`src/rtl/mda_lcd_pkg.sv`:
```
// -----------------------------------------------------------------------------
// mda_lcd_pkg -- shared types and constants for the HD44780-style LCD writer.
//
// Contents:
//   lcd_state_e   : writer FSM state encoding (also driven on the debug port)
//   CNT_W         : width of the single shared down-counter
//   *_DEF         : default timing constants in clk cycles at 50 MHz
//   CMD_*         : instruction codes that need the long settle time
//   init_byte()   : 4-entry power-up init table (used when MDA_LCD_INIT_EN
//                   is defined in the build)
// -----------------------------------------------------------------------------
package mda_lcd_pkg;

  typedef enum logic [2:0] {
    ST_PWRUP = 3'd0,
    ST_INIT  = 3'd1,
    ST_IDLE  = 3'd2,
    ST_SETUP = 3'd3,
    ST_PULSE = 3'd4,
    ST_HOLD  = 3'd5,
    ST_WAIT  = 3'd6
  } lcd_state_e;

  localparam int CNT_W = 20;

  localparam int T_SETUP_DEF = 2;
  localparam int T_EN_DEF    = 12;
  localparam int T_HOLD_DEF  = 2;
  localparam int T_CMD_DEF   = 2000;    // 40 us
  localparam int T_SLOW_DEF  = 82000;   // 1.64 ms
  localparam int T_PWR_DEF   = 750000;  // 15 ms

  // Clear display and the two return-home encodings settle slowly.
  localparam logic [7:0] CMD_CLEAR    = 8'h01;
  localparam logic [7:0] CMD_HOME     = 8'h02;
  localparam logic [7:0] CMD_HOME_ALT = 8'h03;

  localparam int INIT_LEN = 4;

  function automatic logic is_slow_cmd(input logic rs, input logic [7:0] data);
    return !rs && ((data == CMD_CLEAR) || (data == CMD_HOME) || (data == CMD_HOME_ALT));
  endfunction

  // 8-bit bus, 2 lines; display on; clear; entry mode increment.
  function automatic logic [7:0] init_byte(input logic [1:0] idx);
    logic [7:0] b;
    case (idx)
      2'd0:    b = 8'h38;
      2'd1:    b = 8'h0C;
      2'd2:    b = 8'h01;
      default: b = 8'h06;
    endcase
    return b;
  endfunction

endpackage

```
`src/rtl/lcd_writer.sv`:
```
// -----------------------------------------------------------------------------
// lcd_writer -- writes single bytes to an HD44780-style character LCD.
//
// Optional feature: define MDA_LCD_INIT_EN to have the block send the init
// sequence 0x38, 0x0C, 0x01, 0x06 itself after the power-up wait. Without it
// the block goes straight to IDLE and software performs the init.
//
// Ports:
//   clk        : 50 MHz clock
//   reset_n    : asynchronous active-low reset
//   cmd_valid  : request to write one byte
//   cmd_rs     : 0 = instruction, 1 = character data
//   cmd_data   : byte to write
//   cmd_ready  : high only in IDLE; byte taken when cmd_valid & cmd_ready
//   init_done  : set on first entry to IDLE, cleared only by reset
//   LCD_EN     : enable strobe (registered)
//   LCD_RS     : register select (registered, held through the write)
//   LCD_RW     : constant 0, write-only
//   LCD_DATA   : data bus (registered, always driven)
//   dbg_state  : current FSM state, for observation only
//
// Handshake: cmd_valid/cmd_ready follow valid/ready semantics; a transfer
// happens on a rising clk edge where both are 1. Valid outside IDLE is
// ignored, so a requester holding valid loses nothing.
//
// Per byte: 1 accept cycle, T_SETUP, T_EN (LCD_EN=1), T_HOLD, then a settle
// wait of T_SLOW for clear/home instructions or T_CMD otherwise.
// -----------------------------------------------------------------------------
module lcd_writer
  import mda_lcd_pkg::*;
#(
  parameter int T_SETUP = T_SETUP_DEF,
  parameter int T_EN    = T_EN_DEF,
  parameter int T_HOLD  = T_HOLD_DEF,
  parameter int T_CMD   = T_CMD_DEF,
  parameter int T_SLOW  = T_SLOW_DEF,
  parameter int T_PWR   = T_PWR_DEF
) (
  input  logic       clk,
  input  logic       reset_n,
  input  logic       cmd_valid,
  input  logic       cmd_rs,
  input  logic [7:0] cmd_data,
  output logic       cmd_ready,
  output logic       init_done,
  output logic       LCD_EN,
  output logic       LCD_RS,
  output logic       LCD_RW,
  output logic [7:0] LCD_DATA,
  output lcd_state_e dbg_state
);

  lcd_state_e       state_q, state_d;
  logic [CNT_W-1:0] cnt_q, cnt_d;
  logic             rs_q, rs_d;
  logic [7:0]       data_q, data_d;
  logic             en_q, en_d;
  logic             ready_q, ready_d;
  logic             done_q, done_d;
  logic             slow_q, slow_d;
`ifdef MDA_LCD_INIT_EN
  logic [1:0]       idx_q, idx_d;
  logic             init_run_q, init_run_d;
`endif

  always_comb begin
    state_d = state_q;
    cnt_d   = cnt_q;
    rs_d    = rs_q;
    data_d  = data_q;
    en_d    = en_q;
    ready_d = ready_q;
    done_d  = done_q;
    slow_d  = slow_q;
`ifdef MDA_LCD_INIT_EN
    idx_d      = idx_q;
    init_run_d = init_run_q;
`endif
    case (state_q)
      ST_PWRUP: begin
        // The counter comes out of reset at T_PWR and counts remaining
        // cycles including the current one, so PWRUP lasts exactly T_PWR.
        if (cnt_q <= CNT_W'(1)) begin
          cnt_d = '0;
`ifdef MDA_LCD_INIT_EN
          state_d    = ST_INIT;
          idx_d      = 2'd0;
          init_run_d = 1'b1;
`else
          state_d = ST_IDLE;
          ready_d = 1'b1;
          done_d  = 1'b1;
`endif
        end else begin
          cnt_d = cnt_q - CNT_W'(1);
        end
      end
`ifdef MDA_LCD_INIT_EN
      // Plays the role of the accept cycle for each table entry.
      ST_INIT: begin
        rs_d    = 1'b0;
        data_d  = init_byte(idx_q);
        slow_d  = is_slow_cmd(1'b0, init_byte(idx_q));
        state_d = ST_SETUP;
        cnt_d   = CNT_W'(T_SETUP - 1);
      end
`endif
      ST_IDLE: begin
        if (cmd_valid && ready_q) begin
          rs_d    = cmd_rs;
          data_d  = cmd_data;
          slow_d  = is_slow_cmd(cmd_rs, cmd_data);
          ready_d = 1'b0;
          state_d = ST_SETUP;
          cnt_d   = CNT_W'(T_SETUP - 1);
        end
      end
      ST_SETUP: begin
        if (cnt_q == '0) begin
          state_d = ST_PULSE;
          cnt_d   = CNT_W'(T_EN - 1);
          en_d    = 1'b1;
        end else begin
          cnt_d = cnt_q - CNT_W'(1);
        end
      end
      ST_PULSE: begin
        if (cnt_q == '0) begin
          state_d = ST_HOLD;
          cnt_d   = CNT_W'(T_HOLD - 1);
          en_d    = 1'b0;
        end else begin
          cnt_d = cnt_q - CNT_W'(1);
        end
      end
      ST_HOLD: begin
        if (cnt_q == '0) begin
          state_d = ST_WAIT;
          cnt_d   = slow_q ? CNT_W'(T_SLOW - 1) : CNT_W'(T_CMD - 1);
        end else begin
          cnt_d = cnt_q - CNT_W'(1);
        end
      end
      ST_WAIT: begin
        if (cnt_q == '0) begin
`ifdef MDA_LCD_INIT_EN
          if (init_run_q && (idx_q != 2'(INIT_LEN - 1))) begin
            state_d = ST_INIT;
            idx_d   = idx_q + 2'd1;
          end else begin
            init_run_d = 1'b0;
            state_d    = ST_IDLE;
            ready_d    = 1'b1;
            done_d     = 1'b1;
          end
`else
          state_d = ST_IDLE;
          ready_d = 1'b1;
          done_d  = 1'b1;
`endif
        end else begin
          cnt_d = cnt_q - CNT_W'(1);
        end
      end
      default: begin
        state_d = ST_PWRUP;
        cnt_d   = CNT_W'(T_PWR);
        en_d    = 1'b0;
        ready_d = 1'b0;
      end
    endcase
  end

  always_ff @(posedge clk or negedge reset_n) begin
    if (!reset_n) begin
      state_q <= ST_PWRUP;
      cnt_q   <= CNT_W'(T_PWR);
      rs_q    <= 1'b0;
      data_q  <= 8'h00;
      en_q    <= 1'b0;
      ready_q <= 1'b0;
      done_q  <= 1'b0;
      slow_q  <= 1'b0;
`ifdef MDA_LCD_INIT_EN
      idx_q      <= 2'd0;
      init_run_q <= 1'b0;
`endif
    end else begin
      state_q <= state_d;
      cnt_q   <= cnt_d;
      rs_q    <= rs_d;
      data_q  <= data_d;
      en_q    <= en_d;
      ready_q <= ready_d;
      done_q  <= done_d;
      slow_q  <= slow_d;
`ifdef MDA_LCD_INIT_EN
      idx_q      <= idx_d;
      init_run_q <= init_run_d;
`endif
    end
  end

  assign cmd_ready = ready_q;
  assign init_done = done_q;
  assign LCD_EN    = en_q;
  assign LCD_RS    = rs_q;
  assign LCD_RW    = 1'b0;
  assign LCD_DATA  = data_q;
  assign dbg_state = state_q;

endmodule

```
`config.mk`:
```
export PLATFORM = asap7
export DESIGN_NAME = lcd_writer
export DESIGN_NICKNAME = d
export VERILOG_FILES = /design/src/rtl/mda_lcd_pkg.sv /design/src/rtl/lcd_writer.sv
export SDC_FILE = /design/constraint.sdc
export NUM_CORES = 1
export LEC_CHECK = 0
export BUFFER_PORTS_ARGS = -buffer_cell BUFx2_ASAP7_75t_R
export CAP_MARGIN = 20
export CORE_ASPECT_RATIO = 1.4
export CORE_UTILIZATION = 55
export CORNER = BC
export CTS_CLUSTER_DIAMETER = 40
export DETAILED_ROUTE_END_ITERATION = 12
export HOLD_SLACK_MARGIN = 10.0
export PLACE_DENSITY = 0.77
export REMOVE_ABC_BUFFERS = 1
export SLEW_MARGIN = 10
export SYNTH_ARGS = -nofsm -noshare
export SYNTH_HDL_FRONTEND = slang
export SYNTH_SLANG_ARGS = --single-unit
```
`constraint.sdc`:
```
# times in ps, capacitances in fF
create_clock -name clk -period 283 [get_ports clk]
set_input_delay 0 -clock clk [delete_from_list [all_inputs] [get_ports clk]]
set_output_delay 0 -clock clk [all_outputs]
set_load 0.5 [all_outputs]
```
=== Word-level counts from Yosys, hierarchy flattened ===
Index checks and enable logic that the tools add are counted.

* Latch bits: 0
* RAM bits: 0
* Input port bits: 12
* Output and inout bits: 16
* Bits in registers: 36
* ROM bits: 0
* Memories kept: 0

* Add/subtract/negate cells: 1
* Bitwise logic cells: 2
* Multiply operators: 0
* Equality and inequality tests: 15
* Reduce and logical (&&, ||, !) cells: 16
* Mux-type cells: 22
* $lt $le $gt $ge: 1
* Divide/modulo/power cells: 0
* Shift-type cells: 0

{| class="wikitable"
|+ Operators by type and width
! cell !! number
|-
| $mux W20 || 6
|-
| $pmux W20 S6 || 1
|-
| $le A20 B1 Y1 const B || 1
|-
| $logic_not A20 Y1 || 1
|-
| $sub A20 B1 Y20 const B || 1
|-
| $mux W3 || 6
|-
| $pmux W3 S6 || 1
|-
| $mux W17 || 1
|-
| $eq A8 B2 Y1 const B || 2
|-
| $ne A2 B2 Y1 const B || 7
|-
| $eq A3 B3 Y1 const B || 3
|-
| $eq A8 B1 Y1 const B || 1
|-
| $eq A3 B2 Y1 const B || 2
|-
| $reduce_and A3 Y1 || 2
|-
| $reduce_and A6 Y1 || 1
|-
| $mux W1 || 4
|-
| $pmux W1 S4 || 1
|-
| $reduce_and A2 Y1 || 2
|-
| $reduce_and A4 Y1 || 1
|-
| $reduce_or A4 Y1 || 1
|-
| $logic_not A3 Y1 || 1
|-
| $pmux W1 S3 || 1
|-
| $reduce_or A3 Y1 || 1
|-
| $logic_and A1 B1 Y1 || 2
|-
| 5 further kinds || 7
|}

=== Longest topological paths before layout ===
Gate-level depths: netlist of run 1.

* Depth in word-level cells: 4
* Depth in mapped cells: 8

=== Worst setup path after synthesis of run 1 ===
OpenSTA, ideal clock, no wires.

* Kind: register -> register
* Start: reg state_q[1] (netlist: dbg_state[1])
* End: reg cnt_q[15]
* Data required time: 268.3 ps
* Buffers on the path: 1
* Slack: 57.0 ps
* Data arrival time: 211.3 ps
* Library setup time: 14.7 ps
* Clock period less this slack: 226.0 ps
* Stages on the path, launching flop included: 8
* Path through: DFFASRHQNx1 > INVx2 > OA211x2 > BUFx3 > AOI21x1 > AND4x1 > XNOR2x2 > OA21x2

* Longest elaborated chain between the ends: 3
* Elaborated cells on any way between the ends: 10
* Those cells by class: eq/ne (7); mux (1); reduce/logical (2)

{| class="wikitable"
|+ RTL lines
! element !! RTL line !! text
|-
| start: declaration || lcd_writer.sv:53 || <nowiki>lcd_state_e state_q, state_d;</nowiki>
|-
| start signal: assignment || lcd_writer.sv:189 || <nowiki>state_q <= state_d;</nowiki>
|-
| $eq A3 B3 Y1 or $eq A3 B2 Y1 (tied branches) || lcd_writer.sv:79 || <nowiki>case (state_q)</nowiki>
|-
| $ne A2 B2 Y1 (no source line) || - ||
|-
| $reduce_and A2 Y1 (no source line) || - ||
|-
| end signal: assignment || lcd_writer.sv:177 || <nowiki>cnt_q <= CNT_W'(T_PWR);</nowiki>
|-
| end signal: assignment || lcd_writer.sv:190 || <nowiki>cnt_q <= cnt_d;</nowiki>
|-
| end: declaration || lcd_writer.sv:54 || <nowiki>logic [CNT_W-1:0] cnt_q, cnt_d;</nowiki>
|}

Several ways; a longest one is shown, not always the timed one.
A chain may end at the register's enable or synchronous reset.

=== Worst setup path after layout of run 1 ===
* Start: reg cnt_q[2]
* End: reg cnt_q[4]

* Longest elaborated chain between the ends: 3
* Elaborated cells on any way between the ends: 11
* Those cells by class: add/sub (1); order compare (1); eq/ne (1); mux (6); reduce/logical (2)

{| class="wikitable"
|+ RTL lines
! element !! RTL line !! text
|-
| $sub A20 B1 Y20, or another cell as far along || - ||
|-
| $mux W20, or another cell as far along || lcd_writer.sv:145 || <nowiki>if (cnt_q == '0) begin</nowiki>
|-
| $pmux W20 S6 or $reduce_and A2 Y1 (tied branches) || - ||
|}

Several ways; a longest one is shown, not always the timed one. The select of a mux whose other input is x is not followed.

==> results of run 1 <==
-- flip-flops by register name (all words and copies together), names as in the netlist --
| register | count |
|---|---|
| dbg_state | 3 |
| LCD_DATA | 8 |
| LCD_RS | 1 |
| cnt_q | 20 |
| cmd_ready | 1 |
| LCD_EN | 1 |
| init_done | 1 |
| slow_q | 1 |
-- metal layers --
| metal | vias up | track usage | share of wire |
|---|---|---|---|
| M1 | 1018 | - | - |
| M2 | 1494 | 0.172 | 0.34 |
| M3 | 156 | 0.218 | 0.56 |
| M4 | 19 | 0.0250 | 0.083 |
| M5 | 0 | 0.0251 | 0.023 |
| M6 | 0 | 0 | 0 |
| M7 | - | 0 | 0 |
-- where the power goes --
group	internal, mW	switching, mW	leakage [nW]
clock network	0.0358	0.0656	0.386
registers	0.176	0.0260	4.11
logic	0.0559	0.0472	19.4
total	0.268	0.139	23.9
-- cell type report --
class                   instances  area (um2)  share of cell area
clock buffers                   7       0.510              0.0121
clock inverters                 1       0.102             0.00242
inverters                      27        1.21              0.0287
multi-input cells             162        17.3               0.411
flip-flops and latches         36        13.6               0.324
well taps                      66        1.92              0.0456
tie cells                      37        1.62              0.0384
repair buffers                 78        5.83               0.138
-- final timing paths --
path / end / slack [ps] / cells past startpoint
setup / recovery: cnt_q[4] / 31 / 6
hold / removal: dbg_state[0] / 12 / 5
setup reg to reg: cnt_q[4] / 31 / 6
hold reg to reg: cnt_q[19] / 39 / 1
max in group asynchronous: cnt_q[13] / 239 / 5
min in group asynchronous: cnt_q[14] / 16 / 5
-- worst min-delay path, delay by kind of cell --
family          cells  cell delay, ps
compound gates      3              48
buf+inv             2              16
-- cells by family after synthesis --
group                     share of synthesized area
buffers and inverters                        0.0743
xor gates and xnor gates                     0.0143
DFF                                           0.407
other                                       0.00261
AOI/OAI and AO/OA                             0.296
and+or+nand+nor                               0.206
-- layout by cell type, fill, tap and decap left out, types with 2 or more instances in the layout --
cell and count:
AO221x1 2, XNOR2x2 3, OR3x1 5, AND5x2 2, TIEHIx1 36, DFFASRHQNx1 36
NOR2x1 7, INVx1 25, OR5x1 3, BUFx3 10, AND2x2 20, AND3x1 8
OR2x2 4, AND4x2 2, AOI21x1 13, AO21x1 27, OAI22x1 5, AOI22x1 3
OA21x2 15, INVx2 2, AND4x1 9, NAND2x1 11, OAI21x1 11, BUFx2 75
OA211x2 3, AOI211x1 4
==> impl_metrics.yaml, run 1 <==
run_status:
  status: "finished clean"
sta:
  min_period_ps: 252
  finalSetupViolations: 0
  worst_slew_pin_slew_ps: 102
  skew_ps: 4.16
  tns_ps: 0
  hold_viol_final: 0
  grt_setup_unrepaired: "false"
  slew_violations: 0
  slew_headroom: 0.683
  finalCritPeriodShare: 0.892
  fin_hold_ws_ps: 12.0
  max_freq_ghz: 3.96
  timing.final.ws_setup_ps: 30.7
logic_synthesis:
  async_flop_share: 1.00
  synth_most_common_cell: "DFFASRHQNx1"
  ys_ff_latch: 36
  synthTopCellsByCount: "DFFASRHQNx1, AO21x1, INVx1"
  syn-cell-area_um2: 33.5
  yosysSeqAreaShare: 0.407
  synth-main-ff-cell: "DFFASRHQNx1"
  netlist_instances: 241
  netlist.top_cell.by_area: "DFFASRHQNx1"
  yosysWarnings: 1
  synth_area_per_cell_um2: 0.139
  synth_area_leaders: "DFFASRHQNx1, AO21x1, AND2x2, OA21x2, AOI21x1"
  synth_cell_types: 33
  synth_top_area_frac: 0.407
drt:
  drt-pass1-iter-count: 4
  dr_wl_m4_um: 57
  ant_nets: 0
  m3_length_um: 384
  via_per_inst: 6.49
  vias: 2687
  dr.first_iter.drc_count: 69
  drc_errors: 0
  wl_per_cell_um: 1.66
  drt-m2-wl_um: 231
  wl_um: 689
layout:
  post-route-util: 0.724
  layout-drive-gt1-share: 0.399
  finish.instance_area_um2: 42.2
  diodes: 0
  fillers: 287
  nNetsFinal: 359
  fin_cells: 414
  area_delta_synth_final_pct: 25.7
die:
  initial_core_util: 0.576
  core.rowCount: 33
  die_area_um2: 96.7
  die_h_um: 11.2
  fp.dieW_um: 8.60
  io_pins: 28
  coreArea_um2: 58.2
placed_design:
  dp_hpwl_um: 472
  dp_cells: 364
  portBuffers: 26
  gp_congestion: 0.545
  place_ws_ps: 36.4
  dpl_cell_area_um2: 38.5
power_and_ir_drop:
  finalPower_mw: 0.406
  peakVddDrop_mv: 2.87
  p_leak_nw: 23.9
  power_density_mw_per_mm2: 9640
global_route:
  grt_max_degree: 27
  grt_pass1_wl_mm: 1.15
  grt_pass1_vias: 2608
  grt_remaining_overflow: 0
  track_usage: 0.0914
worst_setup_path:
  worstReg2RegStart: "cnt_q[2]"
  slowest_delay_ps: 58
  cp_top_family: "compound AO/OA/AOI/OAI gates"
  cp_max_fo: 11
  path_buf_inv: 0
  required_ps: 308
  crit_slowest_cell: "DFFASRHQNx1"
  crit_path_start_kind: "flip-flop"
  worst_ep_arrival_time_ps: 277
  cp_cell_sequence: "AND4x1, AND5x2, OAI21x1, AOI221x1, OA21x2, OAI22x1"
  startpoint: "cnt_q[2]"
  worstSetupEndpointType: "flip-flop"
  crit_type: "reg2reg"
clocking:
  clock-sinks: 36
  ctsHtreeMaxLevel: 2
  cts_setup_buffers: 0
  cts_buffers: 5
  post_cts_resized: 0
  cts_tree: "built"
  clkTransAtPathRegs_ps: 26
  clk_path_buf_depth: 2
  clk_latency_ps: 39
  hold_buffers: 42
  cts_root_buf: "BUFx2"
run:
  maxCapViolations: 0
worst_hold_path:
  hold_class: "in2reg"
  min-delay-start: "cmd_valid"
No activity file was read; power rests on OpenSTA's default activity.
==> run 2, diff against run 1 <==
--- a/config.mk
+++ b/config.mk
@@ -13,6 +13,7 @@
 export CTS_CLUSTER_DIAMETER = 40
 export DETAILED_ROUTE_END_ITERATION = 12
 export HOLD_SLACK_MARGIN = 10.0
+export MAX_ROUTING_LAYER = M5
 export PLACE_DENSITY = 0.77
 export REMOVE_ABC_BUFFERS = 1
 export SLEW_MARGIN = 10
==> impl_metrics.yaml, run 2 (synthesized netlist as in run 1, its figures left out) <==
run:
  maxCapViolations: 0
sta:
  max_freq_ghz: 3.96
  worst_slew_pin_slew_ps: 102
  finalSetupViolations: 0
  finalCritPeriodShare: 0.892
  grt_setup_unrepaired: "false"
  tns_ps: 0
  fin_hold_ws_ps: 14.0
  slew_violations: 0
  slew_headroom: 0.680
  skew_ps: 3.15
  min_period_ps: 252
  hold_viol_final: 0
power_and_ir_drop:
  p_leak_nw: 24.1
  power_density_mw_per_mm2: 10100
  finalPower_mw: 0.428
  peakVddDrop_mv: 2.46
drt:
  drc_errors: 0
  drt-pass1-iter-count: 4
  dr_wl_m4_um: 48
  wl_um: 682
  vias: 2647
  wl_per_cell_um: 1.64
  m3_length_um: 371
  via_per_inst: 6.38
  ant_nets: 0
  dr.first_iter.drc_count: 80
  drt-m2-wl_um: 246
global_route:
  grt_remaining_overflow: 0
  grtUsagem4: 0.0221
  grt_pass1_vias: 2524
  grt_max_degree: 27
  use_m3: 0.207
  grt_pass1_wl_mm: 1.13
  track_usage: 0.117
  use_m2: 0.179
  grt-busiest-layer: "M3"
worst_setup_path:
  cp_cell_sequence: "AND4x1, AND5x2, OAI21x1, AOI221x1, OA21x2, OAI22x1"
  cp_top_family: "compound AO/OA/AOI/OAI gates"
  crit_slowest_cell: "DFFASRHQNx1"
  worst_ep_arrival_time_ps: 278
  slowest_delay_ps: 58
  crit_path_start_kind: "flip-flop"
  required_ps: 308
  worstSetupEndpointType: "flip-flop"
  cp_max_fo: 11
  path_buf_inv: 0
  crit_type: "reg2reg"
layout:
  top_register: "cnt_q"
  area_delta_synth_final_pct: 26.4
  nNetsFinal: 360
  largest_reg_flops: 20
  final_common_cell: "BUFx2"
  most-common-layout-cells: "BUFx2, DFFASRHQNx1, TIEHIx1, AO21x1, INVx1"
  layout-drive-gt1-share: 0.401
  diodes: 0
  post-route-util: 0.729
clocking:
  cts_tree: "built"
  ctsHtreeMaxLevel: 2
  cts_buffers: 5
  cts_root_buf: "BUFx2"
  clock-sinks: 36
  clkTransAtPathRegs_ps: 25
  cts_setup_buffers: 0
  clk_latency_ps: 39
  clk_path_buf_depth: 2
placed_design:
  gp_congestion: 0.584
  dp_hpwl_um: 466
  portBuffers: 26
die:
  core.rowCount: 33
  io_pins: 28
  die_area_um2: 96.7
  coreArea_um2: 58.2
  fp.dieW_um: 8.60
  die_h_um: 11.2
  initial_core_util: 0.576
run_status:
  status: "finished clean"
worst_hold_path:
  hold_class: "in2async"
-- run 2: worst min-delay path, stage by stage --
cell and delay (ps):
BUFx2 10, BUFx2 11, BUFx2 11, BUFx2 12, BUFx2 24
-- run 2: cell type report --
type,count,area (um2)
Multi-Input combinational cell,162,17.3
Fill cell,292,15.8
Sequential cell,36,13.6
Timing Repair Buffer,79,5.90
Tap cell,66,1.92
Tie cell,37,1.62
Inverter,27,1.21
Clock buffer,7,0.714
Clock inverter,1,0.0729
-- run 2: timing repair --
item                                    in CTS  in global routing
gates resized for setup                      0                  0
hold buffers                                43                  0
endpoints found under the setup margin       0                  0
hold endpoints to repair                    47                  0
-- run 2: routing by layer --
| layer | vias to the layer above | part of all wire |
|---|---|---|
| M7 | - | 0 |
| M6 | 0 | 0 |
| M5 | 0 | 0.023 |
| M4 | 19 | 0.070 |
| M3 | 122 | 0.54 |
| M2 | 1486 | 0.36 |
| M1 | 1020 | - |
-- run 2: path summary, 6_finish.rpt --
check	slack [ps]	from	end	depth (start not counted)
setup / recovery	31	cnt_q[2]	cnt_q[4]	6
hold / removal	14	reset_n	cnt_q[14]	5
setup reg to reg	31	cnt_q[2]	cnt_q[4]	6
hold reg to reg	38	init_done	init_done	1
max in group asynchronous	240	reset_n	cnt_q[7]	5
min in group clk	20	cmd_rs	LCD_RS	6
-- run 2: power by group --
part	internal (mW)	switching [mW]	leakage (nW)	total, mW
combinational	0.0562	0.0469	19.4	0.103
sequential	0.176	0.0261	4.11	0.202
clock	0.0575	0.0657	0.571	0.123
total	0.289	0.139	24.1	0.428
-- run 2: through the flow --
stage / area, um2 / std cells / setup slack (ps)
final: 42.4 / 415 / 30.6
after global routing: 42.4 / 415 / 25.2
after CTS: 42.4 / 415 / 33.4
after detailed placement: 38.5 / 364 / 37.0
after global placement: 38.5 / 364 / 39.2
after floorplan: 33.8 / 262 / 9.46
